==> src/rtl/uart_tx_arbiter.sv <==
// uart_tx_arbiter: round-robin sharing of one UART transmitter among
// four byte requesters, with a tx_busy handshake timeout.
module uart_tx_arbiter #(
  parameter int BUSY_TIMEOUT = 1024,
  parameter int NUM_REQ      = 4
) (
  input  logic                 clk,
  input  logic                 rst,
  input  logic [NUM_REQ-1:0]   req,
  input  logic [8*NUM_REQ-1:0] req_data,
  input  logic                 tx_busy,
  output logic                 tx_send,
  output logic [7:0]           tx_din,
  output logic [NUM_REQ-1:0]   grant,
  output logic [NUM_REQ-1:0]   ack,
  output logic                 busy,
  output logic                 timeout_err
);

  localparam int IW = $clog2(NUM_REQ);
  localparam int CW = $clog2(BUSY_TIMEOUT + 1);
  localparam logic [CW-1:0] TO_LIM   = CW'(BUSY_TIMEOUT);
  localparam logic [IW-1:0] LAST_RST = IW'(NUM_REQ - 1);

  typedef enum logic [1:0] {
    IDLE,
    SEND,
    WAIT_DONE,
    DONE
  } state_t;

  state_t               r_state;
  logic                 r_send;
  logic [7:0]           r_din;
  logic [NUM_REQ-1:0]   r_grant;
  logic [NUM_REQ-1:0]   r_ack;
  logic                 r_busy;
  logic                 r_to;
  logic [IW-1:0]        r_last;
  logic [IW-1:0]        r_gidx;
  logic [CW-1:0]        r_cnt;

  state_t               w_state_n;
  logic                 w_send_n;
  logic [7:0]           w_din_n;
  logic [NUM_REQ-1:0]   w_grant_n;
  logic [NUM_REQ-1:0]   w_ack_n;
  logic                 w_busy_n;
  logic                 w_to_n;
  logic [IW-1:0]        w_last_n;
  logic [IW-1:0]        w_gidx_n;
  logic [CW-1:0]        w_cnt_n;
  logic [CW-1:0]        w_cnt_inc;

  logic                 w_found;
  logic [IW-1:0]        w_win;
  logic [IW-1:0]        w_idx;

  // Search starts just after the last winner, so it has lowest priority.
  always_comb begin
    w_found = 1'b0;
    w_win   = r_last;
    w_idx   = '0;
    for (int k = 1; k <= NUM_REQ; k++) begin
      w_idx = r_last + IW'(k);
      if (!w_found && req[w_idx]) begin
        w_found = 1'b1;
        w_win   = w_idx;
      end
    end
  end

  assign w_cnt_inc = r_cnt + 1'b1;

  always_comb begin
    w_state_n = r_state;
    w_send_n  = r_send;
    w_din_n   = r_din;
    w_grant_n = r_grant;
    w_ack_n   = '0;
    w_busy_n  = r_busy;
    w_to_n    = 1'b0;
    w_last_n  = r_last;
    w_gidx_n  = r_gidx;
    w_cnt_n   = r_cnt;
    unique case (r_state)
      IDLE: begin
        if (w_found) begin
          w_grant_n = NUM_REQ'(1) << w_win;
          w_din_n   = req_data[{w_win, 3'b000} +: 8];
          w_gidx_n  = w_win;
          w_send_n  = 1'b1;
          w_busy_n  = 1'b1;
          w_cnt_n   = '0;
          w_state_n = SEND;
        end
      end
      SEND: begin
        if (tx_busy) begin
          w_send_n  = 1'b0;
          w_state_n = WAIT_DONE;
        end else if (w_cnt_inc == TO_LIM) begin
          // Give up on this transfer; pointer still moves past it.
          w_send_n  = 1'b0;
          w_grant_n = '0;
          w_busy_n  = 1'b0;
          w_to_n    = 1'b1;
          w_last_n  = r_gidx;
          w_cnt_n   = '0;
          w_state_n = IDLE;
        end else begin
          w_cnt_n = w_cnt_inc;
        end
      end
      WAIT_DONE: begin
        if (!tx_busy) begin
          w_ack_n   = r_grant;
          w_state_n = DONE;
        end
      end
      DONE: begin
        w_grant_n = '0;
        w_busy_n  = 1'b0;
        w_last_n  = r_gidx;
        w_state_n = IDLE;
      end
      default: begin
        w_state_n = IDLE;
      end
    endcase
  end

  always_ff @(posedge clk) begin
    if (rst) begin
      r_state <= IDLE;
      r_send  <= 1'b0;
      r_din   <= 8'h00;
      r_grant <= '0;
      r_ack   <= '0;
      r_busy  <= 1'b0;
      r_to    <= 1'b0;
      r_last  <= LAST_RST;
      r_gidx  <= '0;
      r_cnt   <= '0;
    end else begin
      r_state <= w_state_n;
      r_send  <= w_send_n;
      r_din   <= w_din_n;
      r_grant <= w_grant_n;
      r_ack   <= w_ack_n;
      r_busy  <= w_busy_n;
      r_to    <= w_to_n;
      r_last  <= w_last_n;
      r_gidx  <= w_gidx_n;
      r_cnt   <= w_cnt_n;
    end
  end

  assign tx_send     = r_send;
  assign tx_din      = r_din;
  assign grant       = r_grant;
  assign ack         = r_ack;
  assign busy        = r_busy;
  assign timeout_err = r_to;

endmodule

==> config.mk <==
export PLATFORM = asap7
export DESIGN_NAME = uart_tx_arbiter
export DESIGN_NICKNAME = d
export VERILOG_FILES = /design/src/rtl/uart_tx_arbiter.sv
export SDC_FILE = /design/constraint.sdc
export NUM_CORES = 1
export LEC_CHECK = 0
export BUFFER_PORTS_ARGS = -buffer_cell BUFx2_ASAP7_75t_R
export CORE_UTILIZATION = 47
export CORNER = TC
export DETAILED_ROUTE_END_ITERATION = 7
export GPL_TIMING_DRIVEN = 0
export PLACE_DENSITY = 0.84
export SLEW_MARGIN = 0
export SYNTH_ARGS = -nofsm -noshare
export SYNTH_HDL_FRONTEND = slang
export SYNTH_SLANG_ARGS = --single-unit
export TNS_END_PERCENT = 1
==> constraint.sdc <==
# times in ps, capacitances in fF
create_clock -name clk -period 320 [get_ports clk]
set_clock_uncertainty 15 [all_clocks]
set_input_delay 32 -clock clk [delete_from_list [all_inputs] [get_ports clk]]
set_output_delay 32 -clock clk [all_outputs]
set_load 1 [all_outputs]
; ---- Word-level counts from Yosys, hierarchy flattened
; Index checks and enable logic that the tools add are counted.
[classes]
n_addsub = 4
multipliers = 0
div = 0
n_lt_le_gt_ge = 4
n_eq_ne = 9
n_shift = 2
n_mux = 39
n_bitwise = 2
n_reduce_logical = 18
[ops]
columns = cell, n
row1 = 2-to-1 mux 11 bit, 3
row2 = variable part select 32 x 6 -> 8 bit, 1
row3 = case mux 11 bit (2 select lines), 1
row4 = 2-to-1 mux 2 bit, 10
row5 = 2-to-1 mux 1 bit, 13
row6 = less-than comparator 2 x 3 -> 1 bit (second input constant), 4
row7 = 2-to-1 mux 4 bit, 3
row8 = case mux 4 bit (3 select lines), 1
row9 = AND reduction 3 bit, 4
row10 = adder 11 x 1 -> 11 bit (second input constant), 1
row11 = == test 11 bit (second input constant), 1
row12 = binary-select mux 1 bit (select 2 bit), 4
row13 = != test 2 bit (second input constant), 4
row14 = case mux 2 bit (4 select lines), 1
row15 = OR reduction 3 bit, 2
row16 = adder 2 bit (second input constant), 2
row17 = == test 2 bit (second input constant), 2
row18 = case mux 2 bit (2 select lines), 1
row19 = AND reduction 4 bit, 1
row20 = nonzero test 2 bit, 2
row21 = << shifter 1 x 2 -> 4 bit (first input constant), 1
row22 = logical AND 1 bit, 3
row23 = zero test 1 bit, 3
row24 = != test 3 bit (second input constant), 1
row25 = other kinds (8), 9
[totals]
register_bits = 36
latchBits = 0
ram_bits = 0
rom_bits = 0
in_bits = 39
output_inout_bits = 19
elab_cells = 88
n_memories = 0

; ---- Logic depth before layout (Yosys ltp)
; Gate-level depths: netlist of run 1.
[logic_depth]
depth_word = 16
depth_mapped = 8
ltp_nobuf = 6

; ---- Worst setup path before layout of run 1
; No wires, ideal clock.
[synth_path]
path_kind = reg-to-reg
start = reg r_state[1]
end = reg r_cnt[9]
setup_ps = 14.9
arrival_ps = 267.2
t_required_ps = 290.1
slack_ps = 22.9
stages_incl_launch_ff = 9
path_buffers = 2
period_less_slack_ps = 297.1
cell_sequence = DFFHQNx1 -> BUFx6f -> INVx2 -> OR3x1 -> BUFx3 -> AO21x1 -> OR5x1 -> XOR2x2 -> AND2x4
[synth_via]
elab_chain_cells = 3
elab_cells_between_ends = 7
classes_between = eq/ne (3) / mux (1) / reduce/logical (3)
[synth_rtl]
columns = item, line_no
row1 = from (decl), 32  ; state_t r_state;
row2 = from (signal assigned), 146  ; r_state <= w_state_n;
row3 = == test 2 x 1 -> 1 bit / zero test 2 bit (equally long branches), 86  ; unique case (r_state)
row4 = != test 2 bit (no source line) / nonzero test 2 bit (equally long branches), -
row5 = AND reduction 3 bit (no source line), -
row6 = to (signal assigned), 155  ; r_cnt <= w_cnt_n;
row7 = to (decl), 41  ; logic [CW-1:0] r_cnt;
; Parallel ways exist; a longest one is shown, timed or not.
; A chain may end at the register's enable or synchronous reset.

; ---- Worst setup path in the final report of run 1
; Same ends and word-level chain as after synthesis.

==> impl_results.md, run 1 <==
- Max clock buf depth: 2
- Synthesis-stage register bit count: 36
- Yosys warning count: 1
- Final Setup Violations: 0
- Die width: 9.866 µm
- Router iterations before antenna repair: 4
- Clock Root Buffer: BUFx2
- Vias in the first global route: 2223
- Critical Path Fanout Max: 9
- CTS tree: built
- All-Layer GR Usage: 0.07437
- Area of the mapped netlist: 29.09 µm²
- Layout net count: 342
- Top cells by area, synth: DFFHQNx1, AND2x2, OA21x2
- Clk Latency, worst-skew pair: 52 ps
- Routed vias: 2284
- Max frequency: 3213 MHz
- DP HPWL: 445.5 µm
- Minimum clock period after layout: 311.3 ps
- Relative max-transition margin: 0.7832
- Initial core utilization: 0.4914
- Post-synth top area share: 0.3609
- Syn-to-layout area delta: 22.26%
- Postcts setup bufs: 0
- Post-synth net total: 277
- Outcome: completed
- Required time worst endpoint: 346 ps
- Yosys cell types: 33
- Fraction of layout instances using a drive strength above 1: 0.4752
- Seq/Total Area, Yosys: 0.3609
- Gr ovfl total: 0
- Fin. Hold Viols: 0
- Async set-reset flop share out of synthesis: 0
- Antenna cells: 0
- Slowest stage delay, CP: 59 ps
- Max-Cap Viols: 0
- Final setup margin: 8.732 ps
- CP max stage cell: DFFHQNx1
- Place WS: 13.12 ps
- Die Ht: 9.866 µm
- Top-count cell post-synth: DFFHQNx1
- Number of remaining DRC errors: 0
- Routed wire per std cell: 1.585 µm
- H-tree levels: 2
- VDD IR-drop max: 2.069 mV
- Post-synth top cells: DFFHQNx1, INVx1, AND2x2, OA21x2, AO21x1
- First-pass GRT wire length: 955 µm
- Clock Pin Slew Worst Setup and Hold Paths: 33 ps
- DRT iter0 DRCs: 51
- Clk sink count: 36
- Largest net degree at the start of global routing: 11
- Worst-Margin Slew: 69.37 ps
- Core Footprint: 59.19 µm²
- Worst Setup Start Kind: register
- Cts bufs inserted: 5
- ANT nets after route: 0
- Gpl congestion: 0.5046
- RSZ-0062 raised after global routing: false
- Routed vias/inst: 6.362
- Primary FF master, synth: DFFHQNx1
- Core Rows: 28
- Hold Path Class: in -> reg
- Final period utilization: 0.9727
- Setup TNS: 0 ps
- Pwr Density: 8851 nW/µm²
- Routed WL: 569 µm
- Cells after synthesis: 238
- Cell taking the most area after synthesis: DFFHQNx1
- Crit path max-delay family: simple AND/OR/NAND/NOR gates
- WS Path Type: reg -> reg
- Static Leak: 30.98 nW
- Crit. End Element: register
- Cell Chain, Critical Path: BUFx6f -> INVx2 -> OR3x1 -> BUFx3 -> AO21x2 -> OR5x1 -> XOR2x2 -> AND2x4
- Max-slew violations: 0
- Port-buffer cells: 57
- WP buf/inv: 3
- Syn_area_per_cell: 0.1222 µm²
- CP arrival: 338 ps
- Die area: 97.34 µm²
- Ports: 58
## tightest hold or removal path: cells and delay by family
family | cells | cell delay (ps)
buffers and inverters | 1 | 15
AO/OA/AOI/OAI | 2 | 42
## routing by layer
layer  GRT usage  vias to the layer above  routed length [µm]
M4       0.02480                       46                  48
M7             0                        -                   0
M5       0.04522                        0                  53
M6             0                        0                   0
M1             -                      936                   -
M2        0.1544                     1176                 210
M3        0.1412                      126                 258
## cell type report
type / instances / area (µm²)
flip-flops and latches: 36 / 10.50
multi-input cells: 153 / 15.92
repair buffers: 58 / 4.228
clock buffers: 7 / 0.5978
fillers: 348 / 23.63
plain buffers: 13 / 1.094
inverters: 36 / 1.589
well taps: 56 / 1.633
## registers in the layout, summed over array words and instances, names as in the netlist
register,cells
ack,4
busy,1
grant,4
r_cnt,11
r_gidx,2
r_last,2
r_state,2
timeout_err,1
tx_din,8
tx_send,1
## final timing paths
| check | from | slack [ps] | cells past startpoint | endpoint |
|---|---|---|---|---|
| min reg2reg | grant[3]$_SDFFE_PP0P_ | 39 | 1 | ack[3]$_SDFF_PP0_ |
| max reg2reg | r_state[1]$_SDFFE_PP0P_ | 9 | 8 | r_cnt[9]$_SDFFE_PP0P_ |
| min | req_data[14] | 4 | 3 | tx_din[6]$_SDFFE_PP0P_ |
| max | r_state[1]$_SDFFE_PP0P_ | 9 | 8 | r_cnt[9]$_SDFFE_PP0P_ |
## logic make-up after synthesis
kind of cell           count (synthesis)  synth area share
AO/OA/AOI/OAI                         67            0.2546
XOR/XNOR                               3           0.01704
buffers and inverters                 49           0.09223
flip-flops                            36            0.3609
AND/OR/NAND/NOR                       83            0.2752
## placed cells by master, fill, tap and decap left out
master,count
OR3x1,9
AOI22x1,1
AOI221x1,1
AO21x2,1
NAND2x1,7
NAND3x2,1
BUFx2,70
INVx1,35
INVx2,1
AOI21x1,2
AND2x4,3
AND5x1,1
XOR2x1,1
OA211x2,6
AND2x2,26
OR2x2,3
OR4x1,5
OA21x2,21
OAI22x1,2
OR4x2,1
AO222x2,1
AND3x1,9
XOR2x2,2
OAI21x1,4
OR5x1,3
NOR3x1,2
AO21x1,18
AO32x1,2
BUFx3,5
BUFx6f,1
NOR2x1,13
AO22x1,1
BUFx4f,2
DFFHQNx1,36
AO221x1,7
## where the power goes
part	internal [mW]	switching [mW]	total, mW
clock	0.0273	0.0429	0.0702
combinational	0.0483	0.0443	0.0926
sequential	0.147	0.00509	0.152
## stage by stage
step           hold slack (ps)  total power, mW    util  cell area, µm²  std cells
2_1_floorplan            29.32           0.2259       -           29.09        238
3_3_place_gp             44.11           0.2495  0.5892           34.88        351
3_5_place_dp             44.49           0.2503  0.5892           34.88        351
4_1_cts                  2.676           0.3152  0.6005           35.55        359
5_1_grt                  1.380           0.3244  0.6007           35.56        359
6_report                 3.706           0.3147  0.6007           35.56        359
## what timing repair did
action	CTS	global route
endpoints found under the setup margin	0	1
hold endpoints to repair	1	0
hold buffers	1	0
gates resized for setup	0	1
Note: power is estimated with default switching activity, not from simulation.
==> run 2, diff against run 1 <==
CORE_MARGIN = 1.5   (was not set)
PLACE_DENSITY = 0.77   (was 0.84)
==> run 2 against run 1 <==
Largest cell class unchanged. Hold slack improved by 0.15 ps. Flip-flop and latch count did not move. Sequential power barely moved. Clock power about the same. Die area is 21% higher. Register-to-register slack got worse by 2 ps. Utilization grew 0.42 points.
==> impl_results.md, run 2 (synthesis gave the netlist of run 1 again) <==
- Die area: 118.1 µm²
- Relative max-transition margin: 0.7853
- CP max stage cell: DFFHQNx1
- DRT iter0 DRCs: 36
- Fraction of layout instances using a drive strength above 1: 0.4771
- Routed M3 length: 271 µm
- Vias in the first global route: 2187
- Final period utilization: 0.9779
- Number of remaining DRC errors: 0
- ANT nets after route: 0
- WS Path Type: reg -> reg
- Final hold slack: 3.858 ps
- Hold EP: tx_din[3]$_SDFFE_PP0P_
- Critical path's most frequent cell: OR5x1
- Largest net degree at the start of global routing: 11
- Largest Register: r_cnt
- Cts bufs inserted: 5
- Core Rows: 28
- VDD IR-drop max: 1.942 mV
- Crit. End Element: register
- Hold path startpoint: req_data[11]
- RR Startpoint: r_cnt[1]$_SDFFE_PP0P_
- Clock Pin Slew Worst Setup and Hold Paths: 33 ps
- CP arrival: 340 ps
- Routed vias: 2254
- First-pass GRT wire length: 991 µm
- Post_cts resized: 0
- Hold Path Class: in -> reg
- DP HPWL: 475.2 µm
- Final setup margin: 7.074 ps
- H-tree levels: 2
- All-Layer GR Usage: 0.06304
- Clock Root Buffer: BUFx2
- Fin. Hold Viols: 0
- Post-route M2 wirelength: 231 µm
- Port-buffer cells: 57
- Max clock buf depth: 2
- Crit path max-delay family: simple AND/OR/NAND/NOR gates
- Antenna cells: 0
- Static Leak: 31.46 nW
- Ports: 58
- Cell Chain, Critical Path: OR5x1 -> AO21x1 -> OR5x1 -> XOR2x2 -> AND2x4
- Routed wire per std cell: 1.666 µm
- Max-slew violations: 0
- Max reg flops: 11
- RSZ-0062 raised after global routing: false
- Routed vias/inst: 6.227
- Routed WL: 603 µm
- Place WS: 12.10 ps
- CTS tree: built
- Pwr Density: 8817 nW/µm²
- Core Footprint: 59.19 µm²
- Die width: 10.87 µm
- Worst hold stages: 3
- Initial core utilization: 0.4914
- Final Setup Violations: 0
- WP buf/inv: 0
- Max-Cap Viols: 0
- Fill cell count: 337
- Total power: 0.3157 mW
- Worst Setup Start Kind: register
- Most frequent cells in the layout: BUFx2, DFFHQNx1, INVx1
- Minimum clock period after layout: 312.9 ps
- Slowest stage delay, CP: 72 ps
- Setup TNS: 0 ps
- Worst R2R End: r_cnt[9]$_SDFFE_PP0P_
- Syn-to-layout area delta: 23.11%
- Most common cell after layout, fill and taps aside: BUFx2
- Gpl congestion: 0.5252
- Max frequency: 3196 MHz
- Critical Path Fanout Max: 6
- Clk sink count: 36
- Die Ht: 10.87 µm
- Layout net count: 345
- Outcome: completed
- Worst reg-to-reg path cell count: 5
- Worst reg2reg setup slack: 7 ps
- Worst-Margin Slew: 68.69 ps
- Required time worst endpoint: 347 ps
- Routed wl M4: 42 µm
- Clk Latency, worst-skew pair: 53 ps
- Gr ovfl total: 0
- Router iterations before antenna repair: 4
## run 2: changes by cell type in the layout (fill, tap and decap cells not counted)
cell | before | now
AO21x1 | 18 | 19
BUFx3 | 5 | 8
AO21x2 | 1 | 0
## run 2: layout make-up
cell class	instances	area, µm²	area share
well taps	56	1.633	0.04560
clock buffers	7	0.5978	0.01669
plain buffers	13	1.094	0.03054
repair buffers	61	4.491	0.1254
flip-flops and latches	36	10.50	0.2932
inverters	36	1.589	0.04438
multi-input cells	153	15.91	0.4442
## run 2: worst min-delay path, stage by stage
cell	delay [ps]
BUFx2	15
AO221x1	22
AO21x1	20
## run 2: repair_timing
action | in CTS | in global routing
hold endpoints to repair | 1 | 0
hold buffers | 1 | 0
endpoints found under the setup margin | 0 | 1
setup buffers | 0 | 3
## run 2: layer usage
metal,up-vias,share of wire,global-route usage
M7,-,0,0
M6,0,0,0
M5,0,0.095,0.03845
M4,45,0.070,0.02261
M3,117,0.45,0.1196
M2,1151,0.38,0.1282
M1,941,-,-
## run 2: worst max-delay path by stage
| stage | startpoint | end | depth (start not counted) | slack, ps |
|---|---|---|---|---|
| after global placement | r_cnt[0]$_SDFFE_PP0P_ | r_cnt[9]$_SDFFE_PP0P_ | 5 | 13 |
| after CTS | r_cnt[0]$_SDFFE_PP0P_ | r_cnt[9]$_SDFFE_PP0P_ | 5 | 7 |
| final | r_cnt[1]$_SDFFE_PP0P_ | r_cnt[9]$_SDFFE_PP0P_ | 5 | 7 |
| after global routing | r_cnt[1]$_SDFFE_PP0P_ | r_cnt[9]$_SDFFE_PP0P_ | 5 | 0.7 |
| after floorplan | r_state[1]$_SDFFE_PP0P_ | r_cnt[9]$_SDFFE_PP0P_ | 8 | 23 |
| after detailed placement | r_cnt[0]$_SDFFE_PP0P_ | r_cnt[9]$_SDFFE_PP0P_ | 5 | 12 |
## run 2: stage by stage
stage / util / cells / cell area, µm²
floorplan: - / 238 / 29.09
global placement: 0.5892 / 351 / 34.88
detailed placement: 0.5892 / 351 / 34.88
CTS: 0.6005 / 359 / 35.55
global route: 0.6049 / 362 / 35.81
finish: 0.6049 / 362 / 35.81
## run 2: power breakdown
part           internal, mW  total, mW  switching (mW)
combinational        0.0492     0.0938          0.0446
sequential            0.147      0.152         0.00472
clock                0.0273     0.0703          0.0431
==> run 3, diff against run 2 <==
CTS_BUF_LIST = BUFx4_ASAP7_75t_R BUFx8_ASAP7_75t_R BUFx16f_ASAP7_75t_R   (was not set)
==> run 3 against run 2 <==
Cell area is the same. Total power increased by 6.7%. Combinational power decreased by 1%. Hold slack gained 0.98 ps. Global-route usage is essentially flat. Largest cell class unchanged.
==> impl_results.md, run 3 (synthesis gave the netlist of run 1 again) <==
- Max clock buf depth: 2
- Outcome: completed
- Place WS: 12.10 ps
- Routed WL: 604 µm
- Clk sink count: 36
- VDD IR-drop max: 2.765 mV
- Routed wire per std cell: 1.682 µm
- Ports: 58
- Port-buffer cells: 57
- Most common cell after layout, fill and taps aside: BUFx2
- CTS tree: built
- WS Path Type: reg -> reg
- Final Setup Violations: 0
- RSZ-0062 raised after global routing: false
- Max-slew violations: 0
- Fin. Hold Viols: 0
- Post_cts resized: 0
- ANT nets after route: 0
- Layout net count: 342
- Die area: 118.1 µm²
- Clock Pin Slew Worst Setup and Hold Paths: 22 ps
- Vias in the first global route: 2183
- Critical Path Fanout Max: 6
- Max reg flops: 11
- Final period utilization: 0.9787
- Post-route M2 wirelength: 233 µm
- Max-Cap Viols: 0
- Die Ht: 10.87 µm
- Syn-to-layout area delta: 23.11%
- Final setup margin: 6.824 ps
- Crit. End Element: register
- Fraction of layout instances using a drive strength above 1: 0.4719
- Clock Root Buffer: BUFx4
- Routed vias: 2240
- Largest net degree at the start of global routing: 11
- H-tree levels: 2
- Routed M3 length: 274 µm
- CP arrival: 342 ps
- Antenna cells: 0
- Fill cell count: 332
- Number of remaining DRC errors: 0
- Gpl congestion: 0.5252
- Minimum clock period after layout: 313.2 ps
- Core Rows: 28
- Max frequency: 3193 MHz
- All-Layer GR Usage: 0.06321
- Largest Register: r_cnt
- Fin util: 0.6049
- Initial core utilization: 0.4914
- DRT iter0 DRCs: 61
- DP HPWL: 475.2 µm
- Worst reg2reg setup slack: 7 ps
- Core Footprint: 59.19 µm²
- Gr ovfl total: 0
- Clk Latency, worst-skew pair: 55 ps
- Relative max-transition margin: 0.7866
- Router iterations before antenna repair: 4
- Die width: 10.87 µm
- Most frequent cells in the layout: BUFx2, DFFHQNx1, INVx1
- Cts bufs inserted: 5
- Routed wl M4: 38 µm
- First-pass GRT wire length: 992 µm
- Worst-Margin Slew: 68.29 ps
- Postcts setup bufs: 0
- Setup TNS: 0 ps
- Hold Path Class: in -> reg
- Static Leak: 31.38 nW
- Routed vias/inst: 6.240
- Pwr Density: 9407 nW/µm²
- Required time worst endpoint: 349 ps
- Worst Setup Start Kind: register
==> run 3: timing repair <==
| item | 4_1_cts | 5_1_grt |
|---|---|---|
| hold buffers | 1 | 0 |
| hold endpoints to repair | 1 | 0 |
| setup endpoints to repair | 0 | 0 |
==> run 3: per-stage QoR <==
stage | cells | power (mW) | hold slack [ps] | cell area, µm²
after floorplan | 238 | 0.2259 | 29.32 | 29.09
after global placement | 351 | 0.2496 | 44.55 | 34.88
final | 359 | 0.3368 | 4.840 | 35.81
after CTS | 359 | 0.3383 | 4.064 | 35.81
after global routing | 359 | 0.3475 | 3.317 | 35.81
after detailed placement | 351 | 0.2505 | 44.84 | 34.88
==> run 3: worst paths after layout <==
kind	from	endpoint	cells past startpoint
worst max-delay path	r_cnt[0]$_SDFFE_PP0P_	r_cnt[9]$_SDFFE_PP0P_	5
worst min-delay path	req_data[11]	tx_din[3]$_SDFFE_PP0P_	3
worst max register to register	r_cnt[0]$_SDFFE_PP0P_	r_cnt[9]$_SDFFE_PP0P_	5
worst min register to register	grant[3]$_SDFFE_PP0P_	ack[3]$_SDFF_PP0_	1
==> run 3: cell type report <==
type | count | area [µm²] | share of cell area
inverter | 36 | 1.589 | 0.04438
timing repair buffer | 58 | 4.228 | 0.1181
tap | 56 | 1.633 | 0.04560
multi-input combinational | 153 | 15.91 | 0.4442
sequential | 36 | 10.50 | 0.2932
buffer | 13 | 1.094 | 0.03054
clock buffer | 7 | 0.8602 | 0.02402
==> run 3: critical path, stage by stage (launching register included) <==
cell and delay (ps):
DFFHQNx1 73, OR5x1 67, AO21x1 39, OR5x1 52, XOR2x2 37, AND2x4 18
==> run 3: metal layers <==
metal / vias up / track usage / share of wire
M1: 935 / - / -
M2: 1152 / 0.1287 / 0.39
M3: 108 / 0.1199 / 0.45
M4: 45 / 0.02161 / 0.063
M5: 0 / 0.03948 / 0.094
M6: 0 / 0 / 0
M7: - / 0 / 0
==> run 3: report_power, final <==
group	leakage [nW]	internal (mW)	total, mW	switching, mW
clock	1.07	0.0491	0.0920	0.0429
combinational	22.3	0.0483	0.0927	0.0443
sequential	8.00	0.147	0.152	0.00491
total	31.4	0.245	0.337	0.0922
